Note: the PDK is modified. The flow below ran on ASAP7 with modified .lib files, in which the cells' delays, pin capacitances and power were randomly rescaled. The results are therefore not those of the original ASAP7. The other PDK files (.lef, .gds, wire RC) are unchanged.

### src/rtl/sdram_responder_if.sv
// Host request/response and SDRAM pin bundle for the SDRAM responder.
interface sdram_responder_if;
    logic [23:0] address;
    logic        write;
    logic        read;
    logic [15:0] dataIn;
    logic        busy;
    logic [15:0] dataOut;
    logic        readReady;
    logic        sdramCke;
    logic        sdramCsN;
    logic        sdramRasN;
    logic        sdramCasN;
    logic        sdramWeN;
    logic [1:0]  sdramBa;
    logic [12:0] sdramAddr;
    logic [1:0]  sdramDqm;
    logic [15:0] sdramDqOut;
    logic        sdramDqOe;
    logic [15:0] sdramDqIn;

    // Responder side: takes host requests and drives the SDRAM pins.
    modport slave (
        input  address, write, read, dataIn, sdramDqIn,
        output busy, dataOut, readReady,
        output sdramCke, sdramCsN, sdramRasN, sdramCasN, sdramWeN,
        output sdramBa, sdramAddr, sdramDqm, sdramDqOut, sdramDqOe
    );

    // Host/memory-model side.
    modport master (
        output address, write, read, dataIn, sdramDqIn,
        input  busy, dataOut, readReady,
        input  sdramCke, sdramCsN, sdramRasN, sdramCasN, sdramWeN,
        input  sdramBa, sdramAddr, sdramDqm, sdramDqOut, sdramDqOe
    );
endinterface

### src/rtl/sdram_responder.sv
// Single-word SDRAM controller: power-up init, periodic auto refresh,
// and one auto-precharged read or write per accepted request.
module sdram_responder #(
    parameter int unsigned T_INIT           = 10000,
    parameter int unsigned T_RCD            = 2,
    parameter int unsigned T_RP             = 2,
    parameter int unsigned T_RC             = 7,
    parameter int unsigned CAS_LATENCY      = 2,   // 2 or 3 only
    parameter int unsigned REFRESH_INTERVAL = 780
) (
    input  logic             memClk,
    input  logic             reset,
    sdram_responder_if.slave bus
);
    localparam int unsigned WAIT_W = $clog2(T_INIT + T_RC + T_RP + T_RCD + CAS_LATENCY + 2);
    localparam int unsigned RC_W   = $clog2(T_RC + 1);
    localparam int unsigned REF_W  = $clog2(REFRESH_INTERVAL + 1);

    localparam logic [REF_W-1:0] REF_RELOAD = REF_W'(REFRESH_INTERVAL - 1);
    localparam logic [12:0]      MODE_WORD  = {3'b000, 1'b0, 2'b00, 3'(CAS_LATENCY), 1'b0, 3'b000};

    // {RAS_N, CAS_N, WE_N}; CS_N is held low so NOP is 3'b111
    localparam logic [2:0] CMD_NOP = 3'b111;
    localparam logic [2:0] CMD_ACT = 3'b011;
    localparam logic [2:0] CMD_RD  = 3'b101;
    localparam logic [2:0] CMD_WR  = 3'b100;
    localparam logic [2:0] CMD_PRE = 3'b010;
    localparam logic [2:0] CMD_REF = 3'b001;
    localparam logic [2:0] CMD_MRS = 3'b000;

    typedef enum logic [3:0] {
        S_INIT_WAIT, S_INIT_PRE, S_INIT_REF1, S_INIT_REF2, S_INIT_MRS,
        S_IDLE, S_REFRESH, S_ACTIVATE, S_RDWR, S_CAS_WAIT, S_RECOVER
    } state_t;

    state_t            r_state, w_state;
    logic [WAIT_W-1:0] r_wait, w_wait;
    logic [RC_W-1:0]   r_rc, w_rc;
    logic [REF_W-1:0]  r_ref_cnt, w_ref_cnt;
    logic              r_ref_pending, w_ref_pending;
    logic              w_ref_hit, w_serve_ref, w_init_done, w_in_init;
    logic              r_is_write, w_is_write;
    logic [1:0]        r_lat_ba, w_lat_ba;
    logic [8:0]        r_lat_col, w_lat_col;
    logic [15:0]       r_lat_data, w_lat_data;
    logic              r_cke;
    logic              r_cs_n;
    logic [2:0]        r_cmd, w_cmd;
    logic [1:0]        r_ba, w_ba;
    logic [12:0]       r_addr, w_addr;
    logic [1:0]        r_dqm, w_dqm;
    logic [15:0]       r_dq_out, w_dq_out;
    logic              r_dq_oe, w_dq_oe;
    logic [15:0]       r_data_out, w_data_out;
    logic              r_read_ready, w_read_ready;
    logic              w_busy;

    // Next state, timers, refresh bookkeeping and the command to register.
    always_comb begin
        w_state       = r_state;
        w_wait        = r_wait;
        w_rc          = (r_rc != '0) ? r_rc - RC_W'(1) : r_rc;
        w_ref_hit     = (r_ref_cnt == '0);
        w_ref_cnt     = w_ref_hit ? REF_RELOAD : r_ref_cnt - REF_W'(1);
        w_serve_ref   = 1'b0;
        w_init_done   = 1'b0;
        w_is_write    = r_is_write;
        w_lat_ba      = r_lat_ba;
        w_lat_col     = r_lat_col;
        w_lat_data    = r_lat_data;
        w_cmd         = CMD_NOP;
        w_ba          = '0;
        w_addr        = '0;
        w_dq_out      = '0;
        w_dq_oe       = 1'b0;
        w_data_out    = r_data_out;
        w_read_ready  = 1'b0;

        case (r_state)
            S_INIT_WAIT: begin
                if (r_wait == '0) begin
                    w_state = S_INIT_PRE;
                    w_cmd   = CMD_PRE;
                    w_addr  = 13'h0400;
                    w_wait  = WAIT_W'(T_RP - 1);
                end else begin
                    w_wait = r_wait - WAIT_W'(1);
                end
            end
            S_INIT_PRE: begin
                if (r_wait == '0) begin
                    w_state = S_INIT_REF1;
                    w_cmd   = CMD_REF;
                    w_wait  = WAIT_W'(T_RC - 1);
                end else begin
                    w_wait = r_wait - WAIT_W'(1);
                end
            end
            S_INIT_REF1: begin
                if (r_wait == '0) begin
                    w_state = S_INIT_REF2;
                    w_cmd   = CMD_REF;
                    w_wait  = WAIT_W'(T_RC - 1);
                end else begin
                    w_wait = r_wait - WAIT_W'(1);
                end
            end
            S_INIT_REF2: begin
                if (r_wait == '0) begin
                    w_state = S_INIT_MRS;
                    w_cmd   = CMD_MRS;
                    w_addr  = MODE_WORD;
                    w_wait  = WAIT_W'(1);
                end else begin
                    w_wait = r_wait - WAIT_W'(1);
                end
            end
            S_INIT_MRS: begin
                if (r_wait == '0) begin
                    w_state     = S_IDLE;
                    w_init_done = 1'b1;
                end else begin
                    w_wait = r_wait - WAIT_W'(1);
                end
            end
            S_IDLE: begin
                if (r_ref_pending) begin
                    w_state     = S_REFRESH;
                    w_cmd       = CMD_REF;
                    w_rc        = RC_W'(T_RC - 1);
                    w_serve_ref = 1'b1;
                end else if (bus.write || bus.read) begin
                    w_state    = S_ACTIVATE;
                    w_cmd      = CMD_ACT;
                    w_ba       = bus.address[23:22];
                    w_addr     = bus.address[21:9];
                    w_rc       = RC_W'(T_RC - 1);
                    w_wait     = WAIT_W'(T_RCD - 1);
                    w_is_write = bus.write;
                    w_lat_ba   = bus.address[23:22];
                    w_lat_col  = bus.address[8:0];
                    w_lat_data = bus.dataIn;
                end
            end
            S_REFRESH: begin
                w_state = S_RECOVER;
                w_wait  = WAIT_W'(T_RP - 1);
            end
            S_ACTIVATE: begin
                if (r_wait == '0) begin
                    w_state  = S_RDWR;
                    w_cmd    = r_is_write ? CMD_WR : CMD_RD;
                    w_ba     = r_lat_ba;
                    w_addr   = {2'b00, 1'b1, 1'b0, r_lat_col};
                    w_dq_oe  = r_is_write;
                    w_dq_out = r_is_write ? r_lat_data : 16'h0000;
                end else begin
                    w_wait = r_wait - WAIT_W'(1);
                end
            end
            S_RDWR: begin
                if (r_is_write) begin
                    w_state = S_RECOVER;
                    w_wait  = WAIT_W'(T_RP - 1);
                end else begin
                    w_state = S_CAS_WAIT;
                    w_wait  = WAIT_W'(CAS_LATENCY);
                end
            end
            S_CAS_WAIT: begin
                if (r_wait == '0) begin
                    w_state      = S_RECOVER;
                    w_wait       = WAIT_W'(T_RP - 1);
                    w_data_out   = bus.sdramDqIn;
                    w_read_ready = 1'b1;
                end else begin
                    w_wait = r_wait - WAIT_W'(1);
                end
            end
            S_RECOVER: begin
                if (r_wait != '0) begin
                    w_wait = r_wait - WAIT_W'(1);
                end else if (r_rc == '0) begin
                    w_state = S_IDLE;
                end
            end
            default: w_state = S_INIT_WAIT;
        endcase

        w_in_init = (w_state == S_INIT_WAIT) || (w_state == S_INIT_PRE) ||
                    (w_state == S_INIT_REF1) || (w_state == S_INIT_REF2) ||
                    (w_state == S_INIT_MRS);
        w_dqm     = w_in_init ? 2'b11 : 2'b00;

        // A fresh interval expiring wins over serving the old one; init clears everything.
        if (w_init_done) begin
            w_ref_pending = 1'b0;
        end else begin
            w_ref_pending = w_ref_hit | (r_ref_pending & ~w_serve_ref);
        end
    end

    // State, timers and all registered outputs.
    always_ff @(posedge memClk or posedge reset) begin
        if (reset) begin
            r_state       <= S_INIT_WAIT;
            r_wait        <= WAIT_W'(T_INIT - 1);
            r_rc          <= '0;
            r_ref_cnt     <= REF_RELOAD;
            r_ref_pending <= 1'b0;
            r_is_write    <= 1'b0;
            r_lat_ba      <= '0;
            r_lat_col     <= '0;
            r_lat_data    <= '0;
            r_cke         <= 1'b0;
            r_cs_n        <= 1'b0;
            r_cmd         <= CMD_NOP;
            r_ba          <= '0;
            r_addr        <= '0;
            r_dqm         <= 2'b11;
            r_dq_out      <= '0;
            r_dq_oe       <= 1'b0;
            r_data_out    <= '0;
            r_read_ready  <= 1'b0;
        end else begin
            r_state       <= w_state;
            r_wait        <= w_wait;
            r_rc          <= w_rc;
            r_ref_cnt     <= w_ref_cnt;
            r_ref_pending <= w_ref_pending;
            r_is_write    <= w_is_write;
            r_lat_ba      <= w_lat_ba;
            r_lat_col     <= w_lat_col;
            r_lat_data    <= w_lat_data;
            r_cke         <= 1'b1;
            r_cs_n        <= 1'b0;
            r_cmd         <= w_cmd;
            r_ba          <= w_ba;
            r_addr        <= w_addr;
            r_dqm         <= w_dqm;
            r_dq_out      <= w_dq_out;
            r_dq_oe       <= w_dq_oe;
            r_data_out    <= w_data_out;
            r_read_ready  <= w_read_ready;
        end
    end

    // busy reflects live strobes so a host never sees an accepted-looking idle cycle.
    assign w_busy = (r_state != S_IDLE) | r_ref_pending | bus.read | bus.write;

    assign bus.busy       = w_busy;
    assign bus.dataOut    = r_data_out;
    assign bus.readReady  = r_read_ready;
    assign bus.sdramCke   = r_cke;
    assign bus.sdramCsN   = r_cs_n;
    assign bus.sdramRasN  = r_cmd[2];
    assign bus.sdramCasN  = r_cmd[1];
    assign bus.sdramWeN   = r_cmd[0];
    assign bus.sdramBa    = r_ba;
    assign bus.sdramAddr  = r_addr;
    assign bus.sdramDqm   = r_dqm;
    assign bus.sdramDqOut = r_dq_out;
    assign bus.sdramDqOe  = r_dq_oe;
endmodule

### src/flat_wrapper.sv
// flat-port wrapper written by rule: the top's interface ports become plain ports
module sdram_responder_flat 
#(
    parameter int unsigned T_INIT           = 10000,
    parameter int unsigned T_RCD            = 2,
    parameter int unsigned T_RP             = 2,
    parameter int unsigned T_RC             = 7,
    parameter int unsigned CAS_LATENCY      = 2,                 
    parameter int unsigned REFRESH_INTERVAL = 780
)
  (memClk, reset, bus_address, bus_write, bus_read, bus_dataIn, bus_sdramDqIn, bus_busy, bus_dataOut, bus_readReady, bus_sdramCke, bus_sdramCsN, bus_sdramRasN, bus_sdramCasN, bus_sdramWeN, bus_sdramBa, bus_sdramAddr, bus_sdramDqm, bus_sdramDqOut, bus_sdramDqOe);
  sdram_responder_if bus_i ();
  input  logic memClk;
  input  logic reset;
  input wire logic [$bits(bus_i.address)-1:0] bus_address;
  input wire logic [$bits(bus_i.write)-1:0] bus_write;
  input wire logic [$bits(bus_i.read)-1:0] bus_read;
  input wire logic [$bits(bus_i.dataIn)-1:0] bus_dataIn;
  input wire logic [$bits(bus_i.sdramDqIn)-1:0] bus_sdramDqIn;
  output wire logic [$bits(bus_i.busy)-1:0] bus_busy;
  output wire logic [$bits(bus_i.dataOut)-1:0] bus_dataOut;
  output wire logic [$bits(bus_i.readReady)-1:0] bus_readReady;
  output wire logic [$bits(bus_i.sdramCke)-1:0] bus_sdramCke;
  output wire logic [$bits(bus_i.sdramCsN)-1:0] bus_sdramCsN;
  output wire logic [$bits(bus_i.sdramRasN)-1:0] bus_sdramRasN;
  output wire logic [$bits(bus_i.sdramCasN)-1:0] bus_sdramCasN;
  output wire logic [$bits(bus_i.sdramWeN)-1:0] bus_sdramWeN;
  output wire logic [$bits(bus_i.sdramBa)-1:0] bus_sdramBa;
  output wire logic [$bits(bus_i.sdramAddr)-1:0] bus_sdramAddr;
  output wire logic [$bits(bus_i.sdramDqm)-1:0] bus_sdramDqm;
  output wire logic [$bits(bus_i.sdramDqOut)-1:0] bus_sdramDqOut;
  output wire logic [$bits(bus_i.sdramDqOe)-1:0] bus_sdramDqOe;
  assign bus_i.address = bus_address;
  assign bus_i.write = bus_write;
  assign bus_i.read = bus_read;
  assign bus_i.dataIn = bus_dataIn;
  assign bus_i.sdramDqIn = bus_sdramDqIn;
  assign bus_busy = bus_i.busy;
  assign bus_dataOut = bus_i.dataOut;
  assign bus_readReady = bus_i.readReady;
  assign bus_sdramCke = bus_i.sdramCke;
  assign bus_sdramCsN = bus_i.sdramCsN;
  assign bus_sdramRasN = bus_i.sdramRasN;
  assign bus_sdramCasN = bus_i.sdramCasN;
  assign bus_sdramWeN = bus_i.sdramWeN;
  assign bus_sdramBa = bus_i.sdramBa;
  assign bus_sdramAddr = bus_i.sdramAddr;
  assign bus_sdramDqm = bus_i.sdramDqm;
  assign bus_sdramDqOut = bus_i.sdramDqOut;
  assign bus_sdramDqOe = bus_i.sdramDqOe;
  sdram_responder #(.T_INIT(T_INIT), .T_RCD(T_RCD), .T_RP(T_RP), .T_RC(T_RC), .CAS_LATENCY(CAS_LATENCY), .REFRESH_INTERVAL(REFRESH_INTERVAL)) u_core (.memClk(memClk), .reset(reset), .bus(bus_i));
endmodule
### config.mk
export PLATFORM = asap7
export DESIGN_NAME = sdram_responder_flat
export DESIGN_NICKNAME = d
export VERILOG_FILES = /design/src/rtl/sdram_responder_if.sv /design/src/rtl/sdram_responder.sv /design/src/flat_wrapper.sv
export SDC_FILE = /design/constraint.sdc
export NUM_CORES = 1
export LEC_CHECK = 0
export BUFFER_PORTS_ARGS = -buffer_cell BUFx3_ASAP7_75t_R
export CORE_UTILIZATION = 43
export CORNER = WC
export DETAILED_ROUTE_END_ITERATION = 8
export PLACE_DENSITY = 0.66
export SYNTH_ARGS = -nofsm -noshare
export SYNTH_HDL_FRONTEND = slang
export SYNTH_SLANG_ARGS = --single-unit
export WC_NLDM_LIB_FILES = /design/modified/asap7sc7p5t_AO_RVT_SS_nldm_211120.lib /design/modified/asap7sc7p5t_INVBUF_RVT_SS_nldm_220122.lib /design/modified/asap7sc7p5t_OA_RVT_SS_nldm_211120.lib /design/modified/asap7sc7p5t_SIMPLE_RVT_SS_nldm_211120.lib /design/modified/asap7sc7p5t_SEQ_RVT_SS_nldm_220123.lib
### constraint.sdc
# times in ps, capacitances in fF
create_clock -name memClk -period 1805 [get_ports memClk]
set_input_delay 270.75 -clock memClk [delete_from_list [all_inputs] [get_ports memClk]]
set_output_delay 270.75 -clock memClk [all_outputs]
set_load 2 [all_outputs]
### asap7_excerpts/config.mk
# Excerpt of asap7/config.mk
# The design's config.mk overrides what is set with ?=.
export DONT_USE_CELLS          = *x1p*_ASAP7* *xp*_ASAP7*
export DONT_USE_CELLS          += SDF* ICG*
export IO_PLACER_H             ?= M4
export IO_PLACER_V             ?= M5
export PLACE_DENSITY ?= 0.60
export MIN_ROUTING_LAYER       ?= M2
export MIN_CLK_ROUTING_LAYER   ?= M4
export MAX_ROUTING_LAYER       ?= M7
### asap7_excerpts/tech.lef
# Excerpt of asap7/lef/asap7_tech_1x_201209.lef
LAYER M1
  TYPE ROUTING ;
  DIRECTION VERTICAL ;
  PITCH 0.036 ;
  WIDTH 0.018 ;
END M1
LAYER M2
  TYPE ROUTING ;
  DIRECTION HORIZONTAL ;
  WIDTH 0.018 ;
  PITCH 0.045 0.036 ;
END M2
LAYER M3
  TYPE ROUTING ;
  DIRECTION VERTICAL ;
  PITCH 0.036 ;
  WIDTH 0.018 ;
END M3
LAYER M4
  TYPE ROUTING ;
  DIRECTION HORIZONTAL ;
  PITCH 0.048 ;
  WIDTH 0.024 ;
END M4
LAYER M5
  TYPE ROUTING ;
  DIRECTION VERTICAL ;
  PITCH 0.048 ;
  WIDTH 0.024 ;
END M5
LAYER M6
  TYPE ROUTING ;
  DIRECTION HORIZONTAL ;
  PITCH 0.064 ;
  WIDTH 0.032 ;
END M6
LAYER M7
  TYPE ROUTING ;
  DIRECTION VERTICAL ;
  PITCH 0.064 ;
  WIDTH 0.032 ;
  TYPE ROUTING ;
  DIRECTION VERTICAL ;
END M7
# Excerpt of asap7/lef/asap7sc7p5t_28_R_1x_220121a.lef
SITE asap7sc7p5t
  CLASS CORE ;
  SIZE 0.054 BY 0.270 ;
END asap7sc7p5t
### asap7_excerpts/setRC.tcl
# Excerpt of asap7/setRC.tcl
# kohm/um and fF/um, for estimates until the routed wires are extracted.
set_layer_rc -layer M2 -resistance 4.62311E-02 -capacitance 1.84542E-01
set_layer_rc -layer M3 -resistance 3.63251E-02 -capacitance 1.53955E-01
set_layer_rc -layer M4 -resistance 2.03083E-02 -capacitance 1.89434E-01
set_layer_rc -layer M5 -resistance 1.93005E-02 -capacitance 1.71593E-01
set_layer_rc -layer M6 -resistance 1.18619E-02 -capacitance 1.76146E-01
set_layer_rc -layer M7 -resistance 1.25311E-02 -capacitance 1.47030E-01
set_wire_rc -signal -resistance 3.23151E-02 -capacitance 1.73323E-01
set_wire_rc -clock -resistance 5.13971E-02 -capacitance 1.44549E-01
### asap7_excerpts/modified/cells.lib
/* modified .lib (not the original values) */
/* An excerpt, not the whole library; the values are the modified ones that the flow read. Cells:
   for some kinds of gate, the type with the most total area after synthesis of run 1. Some cells of
   the worst setup path after synthesis of run 1 are included. Some of that path's arcs have their
   delay table, with only the index points near the path's slews and loads. The other tables are
   samples, cut to their first index points. Units and nominal conditions, the same in each file,
   are given once. Everything else is left out. */
/* /design/modified/asap7sc7p5t_AO_RVT_SS_nldm_211120.lib (modified) */
library (asap7sc7p5t_AO_RVT_SS_nldm_211120) {
  delay_model : table_lookup;
  capacitive_load_unit (1,ff);
  leakage_power_unit : "1pW";
  time_unit : "1ps";
  voltage_unit : "1V";
  nom_voltage : 0.63;
  lu_table_template (delay_template_7x7_x1) {
    variable_1 : input_net_transition;
    variable_2 : total_output_net_capacitance;
  }
  cell (AOI21x1_ASAP7_75t_R) {
    area : 0.11664;
    leakage_power () {
      value : 1031;
    }
    pin (Y) {
      direction : output;
      function : "(!A1 * !B) + (!A2 * !B)";
      max_capacitance : 23.04;
      timing () {
        related_pin : "A1";
        timing_sense : negative_unate;
        timing_type : combinational;
        cell_rise (delay_template_7x7_x1) {
          index_1 ("5, 10");
          index_2 ("0.36, 0.72");
          values ( \
            "9.03337, 10.877", \
            "9.92505, 11.7821" \
          );
        }
      }
    }
    pin (A1) {
      direction : input;
      capacitance : 1.16328;
    }
    pin (A2) {
      direction : input;
      capacitance : 1.00045;
    }
    pin (B) {
      direction : input;
      capacitance : 1.20498;
    }
  }
}
/* /design/modified/asap7sc7p5t_INVBUF_RVT_SS_nldm_220122.lib (modified) */
library (asap7sc7p5t_INVBUF_RVT_SS_nldm_211120) {
  lu_table_template (delay_template_7x7_x1) {
    variable_1 : input_net_transition;
    variable_2 : total_output_net_capacitance;
  }
  power_lut_template (power_template_7x7_x1) {
    variable_1 : input_transition_time;
    variable_2 : total_output_net_capacitance;
  }
  cell (BUFx2_ASAP7_75t_R) {
    area : 0.0729;
    leakage_power () {
      value : 1093.82;
    }
    pin (Y) {
      direction : output;
      function : "A";
      max_capacitance : 92.16;
      timing () {
        related_pin : "A";
        timing_sense : positive_unate;
        timing_type : combinational;
        cell_rise (delay_template_7x7_x1) {
          index_1 ("5, 10");
          index_2 ("1.44, 2.88");
          values ( \
            "21.7223, 26.4373", \
            "23.4107, 28.1468" \
          );
        }
      }
    }
    pin (A) {
      direction : input;
      capacitance : 0.460915;
    }
  }
  cell (INVx1_ASAP7_75t_R) {
    area : 0.04374;
    leakage_power () {
      value : 289.935;
    }
    pin (Y) {
      direction : output;
      function : "!A";
      max_capacitance : 46.08;
      timing () {
        related_pin : "A";
        timing_sense : negative_unate;
        timing_type : combinational;
        cell_rise (delay_template_7x7_x1) {
          index_1 ("5, 10, 20");
          index_2 ("0.72, 1.44");
          values ( \
            "7.2533, 10.675", \
            "8.54502, 11.9903", \
            "11.1033, 14.621" \
          );
        }
      }
      internal_power () {
        related_pin : "A";
        rise_power (power_template_7x7_x1) {
          index_1 ("5, 10, 20");
          index_2 ("0.72, 1.44, 2.88");
          values ( \
            "0.0613622, 0.0623094, 0.0629828", \
            "0.0596081, 0.0609583, 0.0617521", \
            "0.0575981, 0.0585316, 0.0595264" \
          );
        }
      }
    }
    pin (A) {
      direction : input;
      capacitance : 0.532465;
    }
  }
}
/* /design/modified/asap7sc7p5t_OA_RVT_SS_nldm_211120.lib (modified) */
library (asap7sc7p5t_OA_RVT_SS_nldm_211120) {
  lu_table_template (delay_template_7x7_x1) {
    variable_1 : input_net_transition;
    variable_2 : total_output_net_capacitance;
  }
  power_lut_template (power_template_7x7_x1) {
    variable_1 : input_transition_time;
    variable_2 : total_output_net_capacitance;
  }
  cell (OA21x2_ASAP7_75t_R) {
    area : 0.10206;
    leakage_power () {
      value : 1073.14;
    }
    pin (Y) {
      direction : output;
      function : "(A1 * B) + (A2 * B)";
      max_capacitance : 92.16;
      timing () {
        related_pin : "A1";
        timing_sense : positive_unate;
        timing_type : combinational;
        cell_rise (delay_template_7x7_x1) {
          index_1 ("5, 10");
          index_2 ("1.44, 2.88");
          values ( \
            "28.6874, 34.1995", \
            "30.142, 35.6617" \
          );
        }
      }
      internal_power () {
        related_pin : "B";
        when : "(!A1 * A2)";
        rise_power (power_template_7x7_x1) {
          index_1 ("5, 10, 20");
          index_2 ("1.44, 2.88");
          values ( \
            "0.121136, 0.126457", \
            "0.119441, 0.124575", \
            "0.116578, 0.121227" \
          );
        }
      }
    }
    pin (A1) {
      direction : input;
      capacitance : 0.589956;
    }
    pin (A2) {
      direction : input;
      capacitance : 0.624363;
    }
    pin (B) {
      direction : input;
      capacitance : 0.611349;
    }
  }
}
/* /design/modified/asap7sc7p5t_SIMPLE_RVT_SS_nldm_211120.lib (modified) */
library (asap7sc7p5t_SIMPLE_RVT_SS_nldm_211120) {
  lu_table_template (delay_template_7x7_x1) {
    variable_1 : input_net_transition;
    variable_2 : total_output_net_capacitance;
  }
  cell (AND3x1_ASAP7_75t_R) {
    area : 0.08748;
    leakage_power () {
      value : 768.978;
    }
    pin (Y) {
      direction : output;
      function : "(A * B * C)";
      max_capacitance : 46.08;
      timing () {
        related_pin : "A";
        timing_sense : positive_unate;
        timing_type : combinational;
        cell_rise (delay_template_7x7_x1) {
          index_1 ("5, 10, 20");
          index_2 ("0.72, 1.44, 2.88");
          values ( \
            "23.9486, 28.3052, 35.8633", \
            "24.8526, 29.1835, 36.7632", \
            "26.9248, 31.2684, 38.8427" \
          );
        }
      }
    }
    pin (A) {
      direction : input;
      capacitance : 0.663888;
    }
    pin (B) {
      direction : input;
      capacitance : 0.618471;
    }
    pin (C) {
      direction : input;
      capacitance : 0.617515;
    }
  }
  cell (MAJx2_ASAP7_75t_R) {
    area : 0.13122;
    leakage_power () {
      value : 1937.27;
    }
    pin (Y) {
      direction : output;
      function : "(A * B) + (A * C) + (B * C)";
      max_capacitance : 92.16;
      timing () {
        related_pin : "A";
        timing_sense : positive_unate;
        timing_type : combinational;
        cell_rise (delay_template_7x7_x1) {
          index_1 ("5, 10");
          index_2 ("1.44, 2.88");
          values ( \
            "21.5628, 25.5677", \
            "22.6001, 26.5938" \
          );
        }
      }
    }
    pin (A) {
      direction : input;
      capacitance : 0.550321;
    }
    pin (B) {
      direction : input;
      capacitance : 1.03577;
    }
    pin (C) {
      direction : input;
      capacitance : 0.873795;
    }
  }
  cell (NAND2x1_ASAP7_75t_R) {
    area : 0.08748;
    leakage_power () {
      value : 479.353;
    }
    pin (Y) {
      direction : output;
      function : "(!A) + (!B)";
      max_capacitance : 46.08;
      timing () {
        related_pin : "A";
        timing_sense : negative_unate;
        timing_type : combinational;
        cell_rise (delay_template_7x7_x1) {
          index_1 ("5, 10");
          index_2 ("0.72, 1.44");
          values ( \
            "16.1529, 21.2748", \
            "17.9272, 23.0931" \
          );
        }
      }
    }
    pin (A) {
      direction : input;
      capacitance : 1.06363;
    }
    pin (B) {
      direction : input;
      capacitance : 1.06311;
    }
  }
  cell (NOR2x1_ASAP7_75t_R) {
    area : 0.08748;
    leakage_power () {
      value : 595.113;
    }
    pin (Y) {
      direction : output;
      function : "(!A * !B)";
      max_capacitance : 46.08;
      timing () {
        related_pin : "A";
        timing_sense : negative_unate;
        timing_type : combinational;
        cell_rise (delay_template_7x7_x1) {
          index_1 ("5, 10");
          index_2 ("0.72, 1.44");
          values ( \
            "8.08793, 10.785", \
            "9.03454, 11.7516" \
          );
        }
      }
    }
    pin (A) {
      direction : input;
      capacitance : 0.911999;
    }
    pin (B) {
      direction : input;
      capacitance : 0.926984;
    }
  }
  cell (OR2x2_ASAP7_75t_R) {
    area : 0.08748;
    leakage_power () {
      value : 1499.89;
    }
    pin (Y) {
      direction : output;
      function : "(A) + (B)";
      max_capacitance : 92.16;
      timing () {
        related_pin : "B";
        timing_sense : positive_unate;
        timing_type : combinational;
        cell_fall (delay_template_7x7_x1) {
          index_1 ("40, 80, 160");
          index_2 ("1.44, 2.88, 5.76");
          values ( \
            "45.9369, 51.2337, 59.9708", \
            "56.03, 61.5638, 70.5875", \
            "69.3701, 75.216, 84.5255" \
          );
        }
      }
    }
    pin (A) {
      direction : input;
      capacitance : 0.624405;
    }
    pin (B) {
      direction : input;
      capacitance : 0.642604;
    }
  }
  cell (OR3x1_ASAP7_75t_R) {
    area : 0.08748;
    pin (Y) {
      direction : output;
      function : "(A) + (B) + (C)";
      max_capacitance : 46.08;
      timing () {
        related_pin : "C";
        timing_sense : positive_unate;
        timing_type : combinational;
        cell_fall (delay_template_7x7_x1) {
          index_1 ("5, 10");
          index_2 ("1.44, 2.88, 5.76");
          values ( \
            "49.631, 58.8435, 74.6417", \
            "50.809, 60.0384, 75.8368" \
          );
        }
      }
    }
    pin (A) {
      direction : input;
      capacitance : 0.724916;
    }
    pin (B) {
      direction : input;
      capacitance : 0.674392;
    }
    pin (C) {
      direction : input;
      capacitance : 0.67508;
    }
  }
  cell (TIEHIx1_ASAP7_75t_R) {
    area : 0.04374;
    leakage_power () {
      value : 0.496549;
    }
    pin (H) {
      direction : output;
      function : "1";
    }
  }
  cell (XNOR2x2_ASAP7_75t_R) {
    area : 0.16038;
    leakage_power () {
      value : 1869.58;
    }
    pin (Y) {
      direction : output;
      function : "(A * B) + (!A * !B)";
      max_capacitance : 92.16;
      timing () {
        related_pin : "A";
        timing_sense : positive_unate;
        timing_type : combinational;
        when : "B";
        cell_rise (delay_template_7x7_x1) {
          index_1 ("5, 10, 20");
          index_2 ("1.44, 2.88, 5.76");
          values ( \
            "25.4585, 30.1568, 38.2748", \
            "26.515, 31.215, 39.3338", \
            "28.5974, 33.2888, 41.4101" \
          );
        }
      }
    }
    pin (A) {
      direction : input;
      capacitance : 0.84806;
    }
    pin (B) {
      direction : input;
      capacitance : 0.807264;
    }
  }
}
/* /design/modified/asap7sc7p5t_SEQ_RVT_SS_nldm_220123.lib (modified) */
library (asap7sc7p5t_SEQ_RVT_SS_nldm_220123) {
  lu_table_template (delay_template_7x7) {
    variable_1 : input_net_transition;
    variable_2 : total_output_net_capacitance;
  }
  power_lut_template (passive_power_template_7x1) {
    variable_1 : input_transition_time;
  }
  cell (DFFASRHQNx1_ASAP7_75t_R) {
    area : 0.37908;
    leakage_power () {
      value : 1842.02;
    }
    pin (QN) {
      direction : output;
      function : "IQN";
      max_capacitance : 46.08;
      timing () {
        related_pin : "CLK";
        timing_sense : non_unate;
        timing_type : rising_edge;
        cell_rise (delay_template_7x7) {
          index_1 ("5, 10");
          index_2 ("0.72, 1.44, 2.88");
          values ( \
            "57.3124, 63.4918, 73.7385", \
            "58.7124, 64.9029, 75.1467" \
          );
        }
      }
    }
    pin (CLK) {
      direction : input;
      capacitance : 0.516439;
      internal_power () {
        when : "(!D * !RESETN * !SETN * !QN)";
        rise_power (passive_power_template_7x1) {
          index_1 ("5, 10");
          values ( \
            "0.159201, 0.158022" \
          );
        }
      }
    }
    pin (D) {
      direction : input;
      capacitance : 0.628095;
    }
    pin (RESETN) {
      direction : input;
      capacitance : 0.83779;
    }
    pin (SETN) {
      direction : input;
      capacitance : 1.22143;
    }
    ff (IQN,IQNN) {
      clear : "!SETN";
      clocked_on : "CLK";
      next_state : "!D";
      preset : "!RESETN";
    }
  }
}
The following results are with the modified .lib, not the original.
# The excerpt's cells in the synthesized netlist of run 1
# synth_cell_usage
cell	n	area_um2
DFFASRHQNx1	114	43.215
OA21x2	66	6.736
INVx1	86	3.762
AND3x1	31	2.712
OR2x2	31	2.712
NOR2x1	24	2.100
NAND2x1	23	2.012
AOI21x1	17	1.983
BUFx2	15	1.094
XNOR2x2	6	0.962
MAJx2	2	0.262
OR3x1	3	0.262
TIEHIx1	1	0.044
types not in the excerpt (28)	105	11.926
total	524	79.782

# Slew, load and delay along the worst setup path after synthesis of run 1
# No wires, ideal clock.
# synth_path_start
path_type	input port to output port
port_arrival_ps	270.8
# synth_arcs
cell	pins	edges	input_slew_ps	load_cap_fF	cell_delay_ps
OR3x1	C to Y	fall to fall	0.0	3.19	59.3
OR2x2	B to Y	fall to fall	43.6	2.00	48.9
# synth_path_end
arrival_time_ps	379.0
required_time_ps	1534.3
path_slack_ps	1155.3

The following results are with the modified .lib, not the original.
==> impl_metrics.py, run 1 <==
metrics = {
    "outcome": {
        "status": "finished clean",
    },
    "routing": {
        "vias": 5556,
        "dr_wl_m3_microns": 793,
        "dr_wl_m4_microns": 121,
        "drt-m2-wl_microns": 591,
        "dr.pass1.iters": 3,
        "wl_microns": 1578,
        "post_drt_wl_per_cell_microns": 1.833,
        "postRouteAntennaNets": 0,
        "via_per_inst": 6.453,
        "drc": 0,
        "drt_iter0_drc": 82,
    },
    "timing": {
        "slew_violations": 0,
        "tns_ps": 0,
        "finalSetupViolations": 0,
        "finClkSkew_ps": 7.378,
        "slew_headroom_pct": 24.59,
        "fmax_mhz": 1420,
        "timing.final.crit_share_pct": 39.02,
        "hold_viol_final": 0,
        "rsz0062_at_grt": "false",
        "tightestPinTransition_ps": 241.3,
        "finalWorstPathRequiredPeriod_ps": 704.3,
    },
    "placement": {
        "gp_congestion": 0.5779,
        "dpl.cell_count": 829,
        "dpl.hpwl_microns": 1123,
        "portBuffers": 115,
    },
    "layout": {
        "antenna_cells": 0,
        "layout_commonest_cell": "BUFx3",
        "stdcell_count": 861,
        "final_cell_mix": "BUFx3, TIEHIx1, DFFASRHQNx1, INVx1, OA21x2",
        "areaGrowthSynthToFinish_pct": 27.05,
        "layout.nets": 808,
        "drive_above_1_share_pct": 39.16,
    },
    "synthesis": {
        "yosysSeqAreaShare_pct": 54.17,
        "synthTopCellsByArea": "DFFASRHQNx1, OA21x2, INVx1",
        "ys_types": 41,
        "ys_warn_count": 1,
        "yosysTopAreaCellShare_pct": 54.17,
        "netlist_area_sq_um": 79.78,
        "synthArstFlopShare_pct": 100.0,
        "syn_inst": 524,
        "syn_area_per_cell_sq_um": 0.1523,
        "yosysTopAreaCell": "DFFASRHQNx1",
        "ys_seq_elements": 114,
        "dominantRegCellSynth": "DFFASRHQNx1",
    },
    "clock_network": {
        "clk_pin_slew_worst_paths_ps": 19,
        "cts_resized": 0,
        "postCtsHoldBufs": 0,
        "tritoncts": "built",
        "cts_setup_buffers": 0,
        "cts_buffers": 17,
        "cts_max_level": 4,
        "cts_buffer_depth": 2,
        "clock-sinks": 114,
        "clockRootBuffer": "BUFx4",
        "clock_latency_ps": 104,
    },
    "pwr": {
        "max-vdd-ir-drop_mv": 0.4177,
        "power.density_nw_per_um2": 949.6,
        "p_leak_nw": 665.9,
    },
    "hold_path": {
        "hp-class": "flip-flop to flip-flop",
    },
    "grt": {
        "grt_pass1_vias": 5129,
        "grt_util_all_layers_pct": 7.919,
        "grt_pass1_wl_microns": 2492,
        "grt_max_degree": 69,
        "overflow": 0,
    },
    "critical_path": {
        "crit_chain": "INVx1 -> AND2x4 -> NAND2x1 -> OR2x2 -> BUFx3",
        "end_kind": "primary output",
        "crit_path_start_kind": "flip-flop",
        "slowest_stage": "DFFASRHQNx1",
        "critPathMaxFanout": 15,
        "r2r_setup_slack_ps": 1284,
        "slowest_delay_ps": 121,
        "crit_arrival_ps": 434,
        "required_ps": 1534,
        "critical_path_class": "flip-flop to primary output",
    },
    "floorplanning": {
        "die_w_microns": 15.62,
        "die_area_sq_um": 244.0,
        "die_h_microns": 15.62,
        "start_util_pct": 43.60,
        "io_pins": 117,
        "coreArea_sq_um": 183.0,
        "rows": 50,
    },
    "run": {
        "drv_cap": 0,
    },
}
## metrics by stage
stage                     power, mW  setup WS [ps]  hold slack, ps  area (sq um)  util [%]
after global routing        0.09956           1080           59.54         101.4     55.39
after global placement      0.03508           1104           61.81         95.57     52.23
final                       0.09625           1101           55.90         101.4     55.39
after floorplan             0.03247          932.8           60.31         84.77         -
after CTS                   0.09698           1101           56.01         101.4     55.39
after detailed placement    0.03507           1101           62.25         95.57     52.23
## report_power, final
part	internal (mW)	switching [mW]	total, mW	leakage, nW
Sequential	0.0286	0.00000693	0.0287	117
Clock	0.0333	0.0284	0.0617	53.4
Combinational	0.00181	0.00347	0.00578	495
Total	0.0637	0.0319	0.0962	666
## state kept, by name, indices dropped and copies added (netlist names)
register / cells
u_core.r_is_write: 1
u_core.bus.sdramBa: 2
u_core.r_wait: 14
u_core.bus.sdramDqOut: 16
u_core.r_rc: 3
u_core.bus.sdramCke: 1
u_core.bus.sdramAddr: 13
u_core.r_cmd: 3
u_core.bus.dataOut: 16
u_core.bus.sdramDqm: 1
u_core.bus.readReady: 1
u_core.bus.sdramDqOe: 1
u_core.r_lat_ba: 2
u_core.r_ref_cnt: 10
u_core.r_ref_pending: 1
u_core.r_state: 4
u_core.r_lat_data: 16
u_core.r_lat_col: 9
## layout make-up
cell class,instances,area [sq um]
tap,100,2.916
fill,935,81.62
clock buffer,19,3.776
multi-input combinational,295,30.24
clock inverter,13,2.012
tie,116,5.074
timing repair buffer,118,10.32
inverter,86,3.805
sequential,114,43.22
## routing by layer
metal / GRT usage (%) / share of wire, % / up-vias
M1: - / - / 2053
M2: 17.16 / 37 / 3115
M3: 16.28 / 50 / 310
M4: 2.447 / 7.7 / 78
M5: 2.946 / 4.5 / 0
M6: 0 / 0 / 0
M7: 0 / 0 / -
## worst paths after layout
path / end / cells past startpoint / start
setup / recovery: bus_busy / 5 / u_core.r_state[2]$_DFF_PP0_
hold / removal: u_core.bus.sdramDqOut[2]$_DFF_PP0_ / 1 / u_core.r_lat_data[2]$_DFFE_PP0P_
setup reg to reg: u_core.r_wait[1]$_DFFE_PP1P_ / 6 / u_core.r_wait[3]$_DFFE_PP1P_
hold reg to reg: u_core.bus.sdramDqOut[2]$_DFF_PP0_ / 1 / u_core.r_lat_data[2]$_DFFE_PP0P_
max in group asynchronous: u_core.r_lat_col[6]$_DFFE_PP0P_ / 3 / reset
min in group asynchronous: u_core.bus.dataOut[15]$_DFFE_PP0P_ / 2 / reset
## Yosys cell counts (5+ instances only)
master       number
AO32x1           16
NAND2x1          23
OA211x2           5
INVx1            86
XNOR2x2           6
NOR2x1           24
BUFx2            15
AND2x2           24
OA21x2           66
AOI21x1          17
DFFASRHQNx1     114
AO21x1            8
OR2x2            31
BUFx3             6
AND4x1            5
AND3x1           31
## cells by family (layout without fill, tap and decap cells)
logic type / after synthesis / after routing / synth area share, %
compound gates: 126 / 126 / 17.40
xor+xnor: 6 / 6 / 1.206
fa+ha+maj: 2 / 2 / 0.3289
buf+inv: 113 / 236 / 7.822
flops: 114 / 114 / 54.17
other cells: 2 / 116 / 0.1096
simple gates: 161 / 161 / 18.97
## worst max-delay path, delay by kind of cell (launching register included)
kind / cells / cell delay, ps
flops: 1 / 121
simple gates: 3 / 112
buf+inv: 2 / 94
No activity file was read; power rests on OpenSTA's default activity.
==> run 2, diff against run 1 <==
clock period = 700 ps   (was 1805 ps; I/O delays follow)
The following results are with the modified .lib, not the original.
==> impl_metrics.py, run 2 (synthesis results as in run 1) <==
metrics = {
    "critical_path": {
        "rr_endpoint": "u_core.r_lat_data[13]$_DFFE_PP0P_",
        "rr_worst_depth": 6,
        "crit_arrival_ps": 431,
        "end_kind": "primary output",
        "critical_path_class": "flip-flop to primary output",
        "crit_path_start_kind": "flip-flop",
        "r2r_start": "u_core.r_state[2]$_DFF_PP0_",
        "required_ps": 595,
        "endpoint": "bus_busy",
        "r2r_setup_slack_ps": 189,
        "critPathMaxFanout": 15,
        "cp-startpoint": "u_core.r_state[2]$_DFF_PP0_",
    },
    "placement": {
        "gp_congestion": 0.5430,
        "dpl.cell_count": 830,
        "portBuffers": 115,
        "dpl.hpwl_microns": 1090,
        "place_ws_ps": 198.0,
    },
    "clock_network": {
        "tritoncts": "built",
        "cts_setup_buffers": 0,
        "clock-sinks": 114,
        "clk_pin_slew_worst_paths_ps": 20,
        "cts_buffer_depth": 2,
        "postCtsHoldBufs": 0,
        "clockRootBuffer": "BUFx4",
        "cts_max_level": 4,
        "clock_latency_ps": 104,
        "cts_buffers": 17,
        "cts_resized": 0,
    },
    "grt": {
        "grt_util_all_layers_pct": 7.754,
        "grt_pass1_vias": 4979,
        "grt_max_degree": 75,
        "grt_pass1_wl_microns": 2439,
        "overflow": 0,
    },
    "floorplanning": {
        "start_util_pct": 43.60,
        "die_h_microns": 15.62,
        "die_area_sq_um": 244.0,
        "coreArea_sq_um": 183.0,
        "die_w_microns": 15.62,
        "io_pins": 117,
        "rows": 50,
    },
    "layout": {
        "areaGrowthSynthToFinish_pct": 27.08,
        "stdcell_count": 861,
        "fin_util_pct": 55.41,
        "drive_above_1_share_pct": 39.42,
        "layout_commonest_cell": "BUFx3",
        "final_cell_mix": "BUFx3, TIEHIx1, DFFASRHQNx1, INVx1, OA21x2",
        "layout.nets": 809,
        "antenna_cells": 0,
    },
    "timing": {
        "fmax_mhz": 1867,
        "fin_ws_ps": 164.3,
        "hold_viol_final": 0,
        "finalSetupViolations": 0,
        "rsz0062_at_grt": "false",
        "timing.final.crit_share_pct": 76.53,
        "timing.hold.ws_ps": 22.64,
        "slew_headroom_pct": 8.158,
        "finClkSkew_ps": 6.836,
        "tightestPinTransition_ps": 293.9,
        "tns_ps": 0,
        "slew_violations": 0,
        "finalWorstPathRequiredPeriod_ps": 535.7,
    },
    "routing": {
        "post_drt_wl_per_cell_microns": 1.765,
        "dr.pass1.iters": 3,
        "via_per_inst": 6.273,
        "drc": 0,
        "vias": 5401,
        "wl_microns": 1520,
        "postRouteAntennaNets": 0,
        "drt_iter0_drc": 141,
    },
    "hold_path": {
        "min_delay_path_depth": 2,
        "hp-class": "input pin to flip-flop",
    },
    "run": {
        "drv_cap": 0,
    },
    "pwr": {
        "p_leak_nw": 665.9,
        "power.density_nw_per_um2": 2396,
        "max-vdd-ir-drop_mv": 1.252,
    },
    "outcome": {
        "status": "finished clean",
    },
}
[run 2: cell types whose count changed in the layout (fill, tap and decap cells not counted), moves of 2 or more]
cell / change
INVx1: -2
INVx5: -3
CKINVDCx6p67: +2
INVx4: +4
[run 2: final cells by class]
type | count | area [sq um]
fillers | 963 | 81.59
flip-flops and latches | 114 | 43.22
multi-input cells | 295 | 30.24
repair buffers | 119 | 10.47
tie cells | 116 | 5.074
inverters | 86 | 3.805
clock buffers | 18 | 3.572
well taps | 100 | 2.916
clock inverters | 13 | 2.100
[run 2: report_power, final]
| group | switching (mW) | internal, mW |
|---|---|---|
| Sequential | 0.0000164 | 0.0738 |
| Combinational | 0.00898 | 0.00475 |
| Clock | 0.0729 | 0.0818 |
[run 2: worst min-delay path by stage]
stage	startpoint	end	slack, ps
global placement	u_core.r_lat_data[7]$_DFFE_PP0P_	u_core.bus.sdramDqOut[7]$_DFF_PP0_	63
detailed placement	u_core.r_lat_data[1]$_DFFE_PP0P_	u_core.bus.sdramDqOut[1]$_DFF_PP0_	62
CTS	bus_address[21]	u_core.bus.sdramAddr[12]$_DFF_PP0_	21
global route	bus_address[21]	u_core.bus.sdramAddr[12]$_DFF_PP0_	14
floorplan	u_core.r_lat_data[10]$_DFFE_PP0P_	u_core.bus.sdramDqOut[10]$_DFF_PP0_	60
finish	bus_address[21]	u_core.bus.sdramAddr[12]$_DFF_PP0_	23
[run 2: layer usage]
layer / vias to the layer above / part of all wire [%] / global-route usage [%] / wire [microns]
M1: 2054 / - / - / -
M2: 2953 / 38 / 17.68 / 579
M3: 306 / 47 / 14.83 / 720
M4: 88 / 9.4 / 2.930 / 143
M5: 0 / 5.0 / 2.862 / 76
M6: 0 / 0 / 0 / 0
M7: - / 0 / 0 / 0
[run 2: worst max-delay path, cell delays in order (launching register included)]
cell and delay [ps]:
DFFASRHQNx1 120, INVx1 69, AND2x4 45, NAND2x1 26, OR2x2 40, BUFx3 25
[run 2: per-stage QoR]
stage	power, mW	instance area [sq um]
CTS	0.2451	101.4
finish	0.2429	101.4
global placement	0.08961	95.72
global route	0.2529	101.4
floorplan	0.08279	84.78
detailed placement	0.08952	95.72
==> run 3, diff against run 2 <==
PLACE_DENSITY = 0.68   (was 0.66)
clock period = 491 ps   (was 700 ps; I/O delays follow)
The following results are with the modified .lib, not the original.
==> impl_metrics.py, run 3 (synthesis results as in run 1) <==
metrics = {
    "pwr": {
        "max-vdd-ir-drop_mv": 1.549,
        "power_uw": 360.9,
        "power.density_nw_per_um2": 3400,
        "p_leak_nw": 718.6,
    },
    "timing": {
        "slew_headroom_pct": 27.34,
        "tightestPinTransition_ps": 232.5,
        "fin_ws_ps": 25.97,
        "timing.final.crit_share_pct": 94.71,
        "rsz0062_at_grt": "false",
        "hold_viol_final": 0,
        "finClkSkew_ps": 7.578,
        "fmax_mhz": 2150,
        "finalWorstPathRequiredPeriod_ps": 465.0,
        "finalSetupViolations": 0,
        "timing.hold.ws_ps": 10.12,
        "tns_ps": 0,
        "slew_violations": 0,
    },
    "routing": {
        "post_drt_wl_per_cell_microns": 1.694,
        "via_per_inst": 6.156,
        "drt_iter0_drc": 165,
        "vias": 5731,
        "drc": 0,
        "dr.pass1.iters": 3,
        "postRouteAntennaNets": 0,
        "wl_microns": 1577,
        "dr_wl_m4_microns": 147,
        "drt-m2-wl_microns": 585,
        "dr_wl_m3_microns": 780,
    },
    "critical_path": {
        "r2r_setup_slack_ps": 59,
        "crit_arrival_ps": 391,
        "crit_path_start_kind": "flip-flop",
        "required_ps": 417,
        "rr_endpoint": "u_core.bus.dataOut[2]$_DFFE_PP0P_",
        "critPathMaxFanout": 13,
        "critPathTopFamily": "simple AND/OR/NAND/NOR gates",
        "crit_chain": "INVx1 -> AND2x2 -> NAND2x1 -> OR2x2 -> BUFx3",
        "critical_path_class": "flip-flop to primary output",
        "r2r_start": "u_core.r_wait[3]$_DFFE_PP1P_",
        "slowest_stage": "DFFASRHQNx1",
        "worst-path-buf-inv": 2,
        "end_kind": "primary output",
        "slowest_delay_ps": 104,
        "rr_worst_depth": 5,
    },
    "placement": {
        "gp_congestion": 0.5874,
        "dpl.cell_count": 841,
        "place_ws_ps": 66.50,
        "portBuffers": 115,
        "dpl.hpwl_microns": 1148,
        "place_area_sq_um": 96.68,
    },
    "floorplanning": {
        "die_w_microns": 15.62,
        "coreArea_sq_um": 183.0,
        "start_util_pct": 43.60,
        "io_pins": 117,
        "rows": 50,
        "die_area_sq_um": 244.0,
        "die_h_microns": 15.62,
    },
    "run": {
        "drv_cap": 0,
    },
    "layout": {
        "stdcell_count": 931,
        "areaGrowthSynthToFinish_pct": 33.08,
        "fin_util_pct": 58.02,
        "drive_above_1_share_pct": 44.16,
        "final_area_sq_um": 106.2,
        "layout_commonest_cell": "BUFx3",
        "antenna_cells": 0,
        "final_cell_mix": "BUFx3, TIEHIx1, DFFASRHQNx1, INVx1, OA21x2",
        "layout.nets": 878,
    },
    "clock_network": {
        "clock-sinks": 114,
        "clockRootBuffer": "BUFx4",
        "cts_buffer_depth": 2,
        "cts_max_level": 4,
        "tritoncts": "built",
        "clk_pin_slew_worst_paths_ps": 20,
        "cts_buffers": 17,
        "clock_latency_ps": 104,
        "cts_setup_buffers": 0,
    },
    "grt": {
        "grt_pass1_wl_microns": 2509,
        "overflow": 0,
        "grt_pass1_vias": 5126,
        "grt_util_all_layers_pct": 7.921,
        "grt_max_degree": 67,
    },
    "outcome": {
        "status": "finished clean",
    },
    "hold_path": {
        "hp-class": "input pin to async pin",
    },
}
-- run 3: power by group --
group          internal, mW  switching (mW)  leakage [nW]  total, mW
combinational        0.0110          0.0146           546     0.0262
sequential            0.105       0.0000255           117      0.105
clock                 0.132          0.0972          55.6      0.229
-- run 3: worst reg2reg max path, stage by stage, from the launching register on --
cell and delay, ps:
DFFASRHQNx1 84, AND5x2 68, AND4x2 62, AND3x1 95
OR2x2 63, OA21x2 32
-- run 3: worst max path at each step --
stage          slack [ps]  cells past startpoint                          from                                end
3_3_place_gp           74                      5  u_core.r_wait[3]$_DFFE_PP1P_  u_core.bus.dataOut[1]$_DFFE_PP0P_
3_5_place_dp           67                      5  u_core.r_wait[3]$_DFFE_PP1P_  u_core.bus.dataOut[1]$_DFFE_PP0P_
4_1_cts                24                      5   u_core.r_state[0]$_DFF_PP0_                           bus_busy
6_report               26                      5   u_core.r_state[0]$_DFF_PP0_                           bus_busy
5_1_grt                10                      5   u_core.r_state[0]$_DFF_PP0_                           bus_busy
2_1_floorplan         107                      8  u_core.r_wait[3]$_DFFE_PP1P_   u_core.bus.sdramDqm[0]$_DFF_PP1_
-- run 3: final cells by class --
type	instances	area [sq um]
Sequential cell	114	43.22
Multi-Input combinational cell	295	30.24
Clock buffer	21	4.184
Timing Repair Buffer	188	15.66
Fill cell	906	76.81
Tap cell	100	2.916
Clock inverter	11	1.079
Inverter	86	3.805
Tie cell	116	5.074
-- run 3: layer usage --
layer  global-route usage [%]  part of all wire (%)
M2                      17.91                    37
M3                      15.14                    49
M4                      3.349                   9.3
M5                      2.712                   4.0
M6                          0                     0
M7                          0                     0
-- run 3: what timing repair did --
item,4_1_cts,5_1_grt
endpoints found under the hold margin,15,43
resized for setup,0,0
hold buffers,15,43
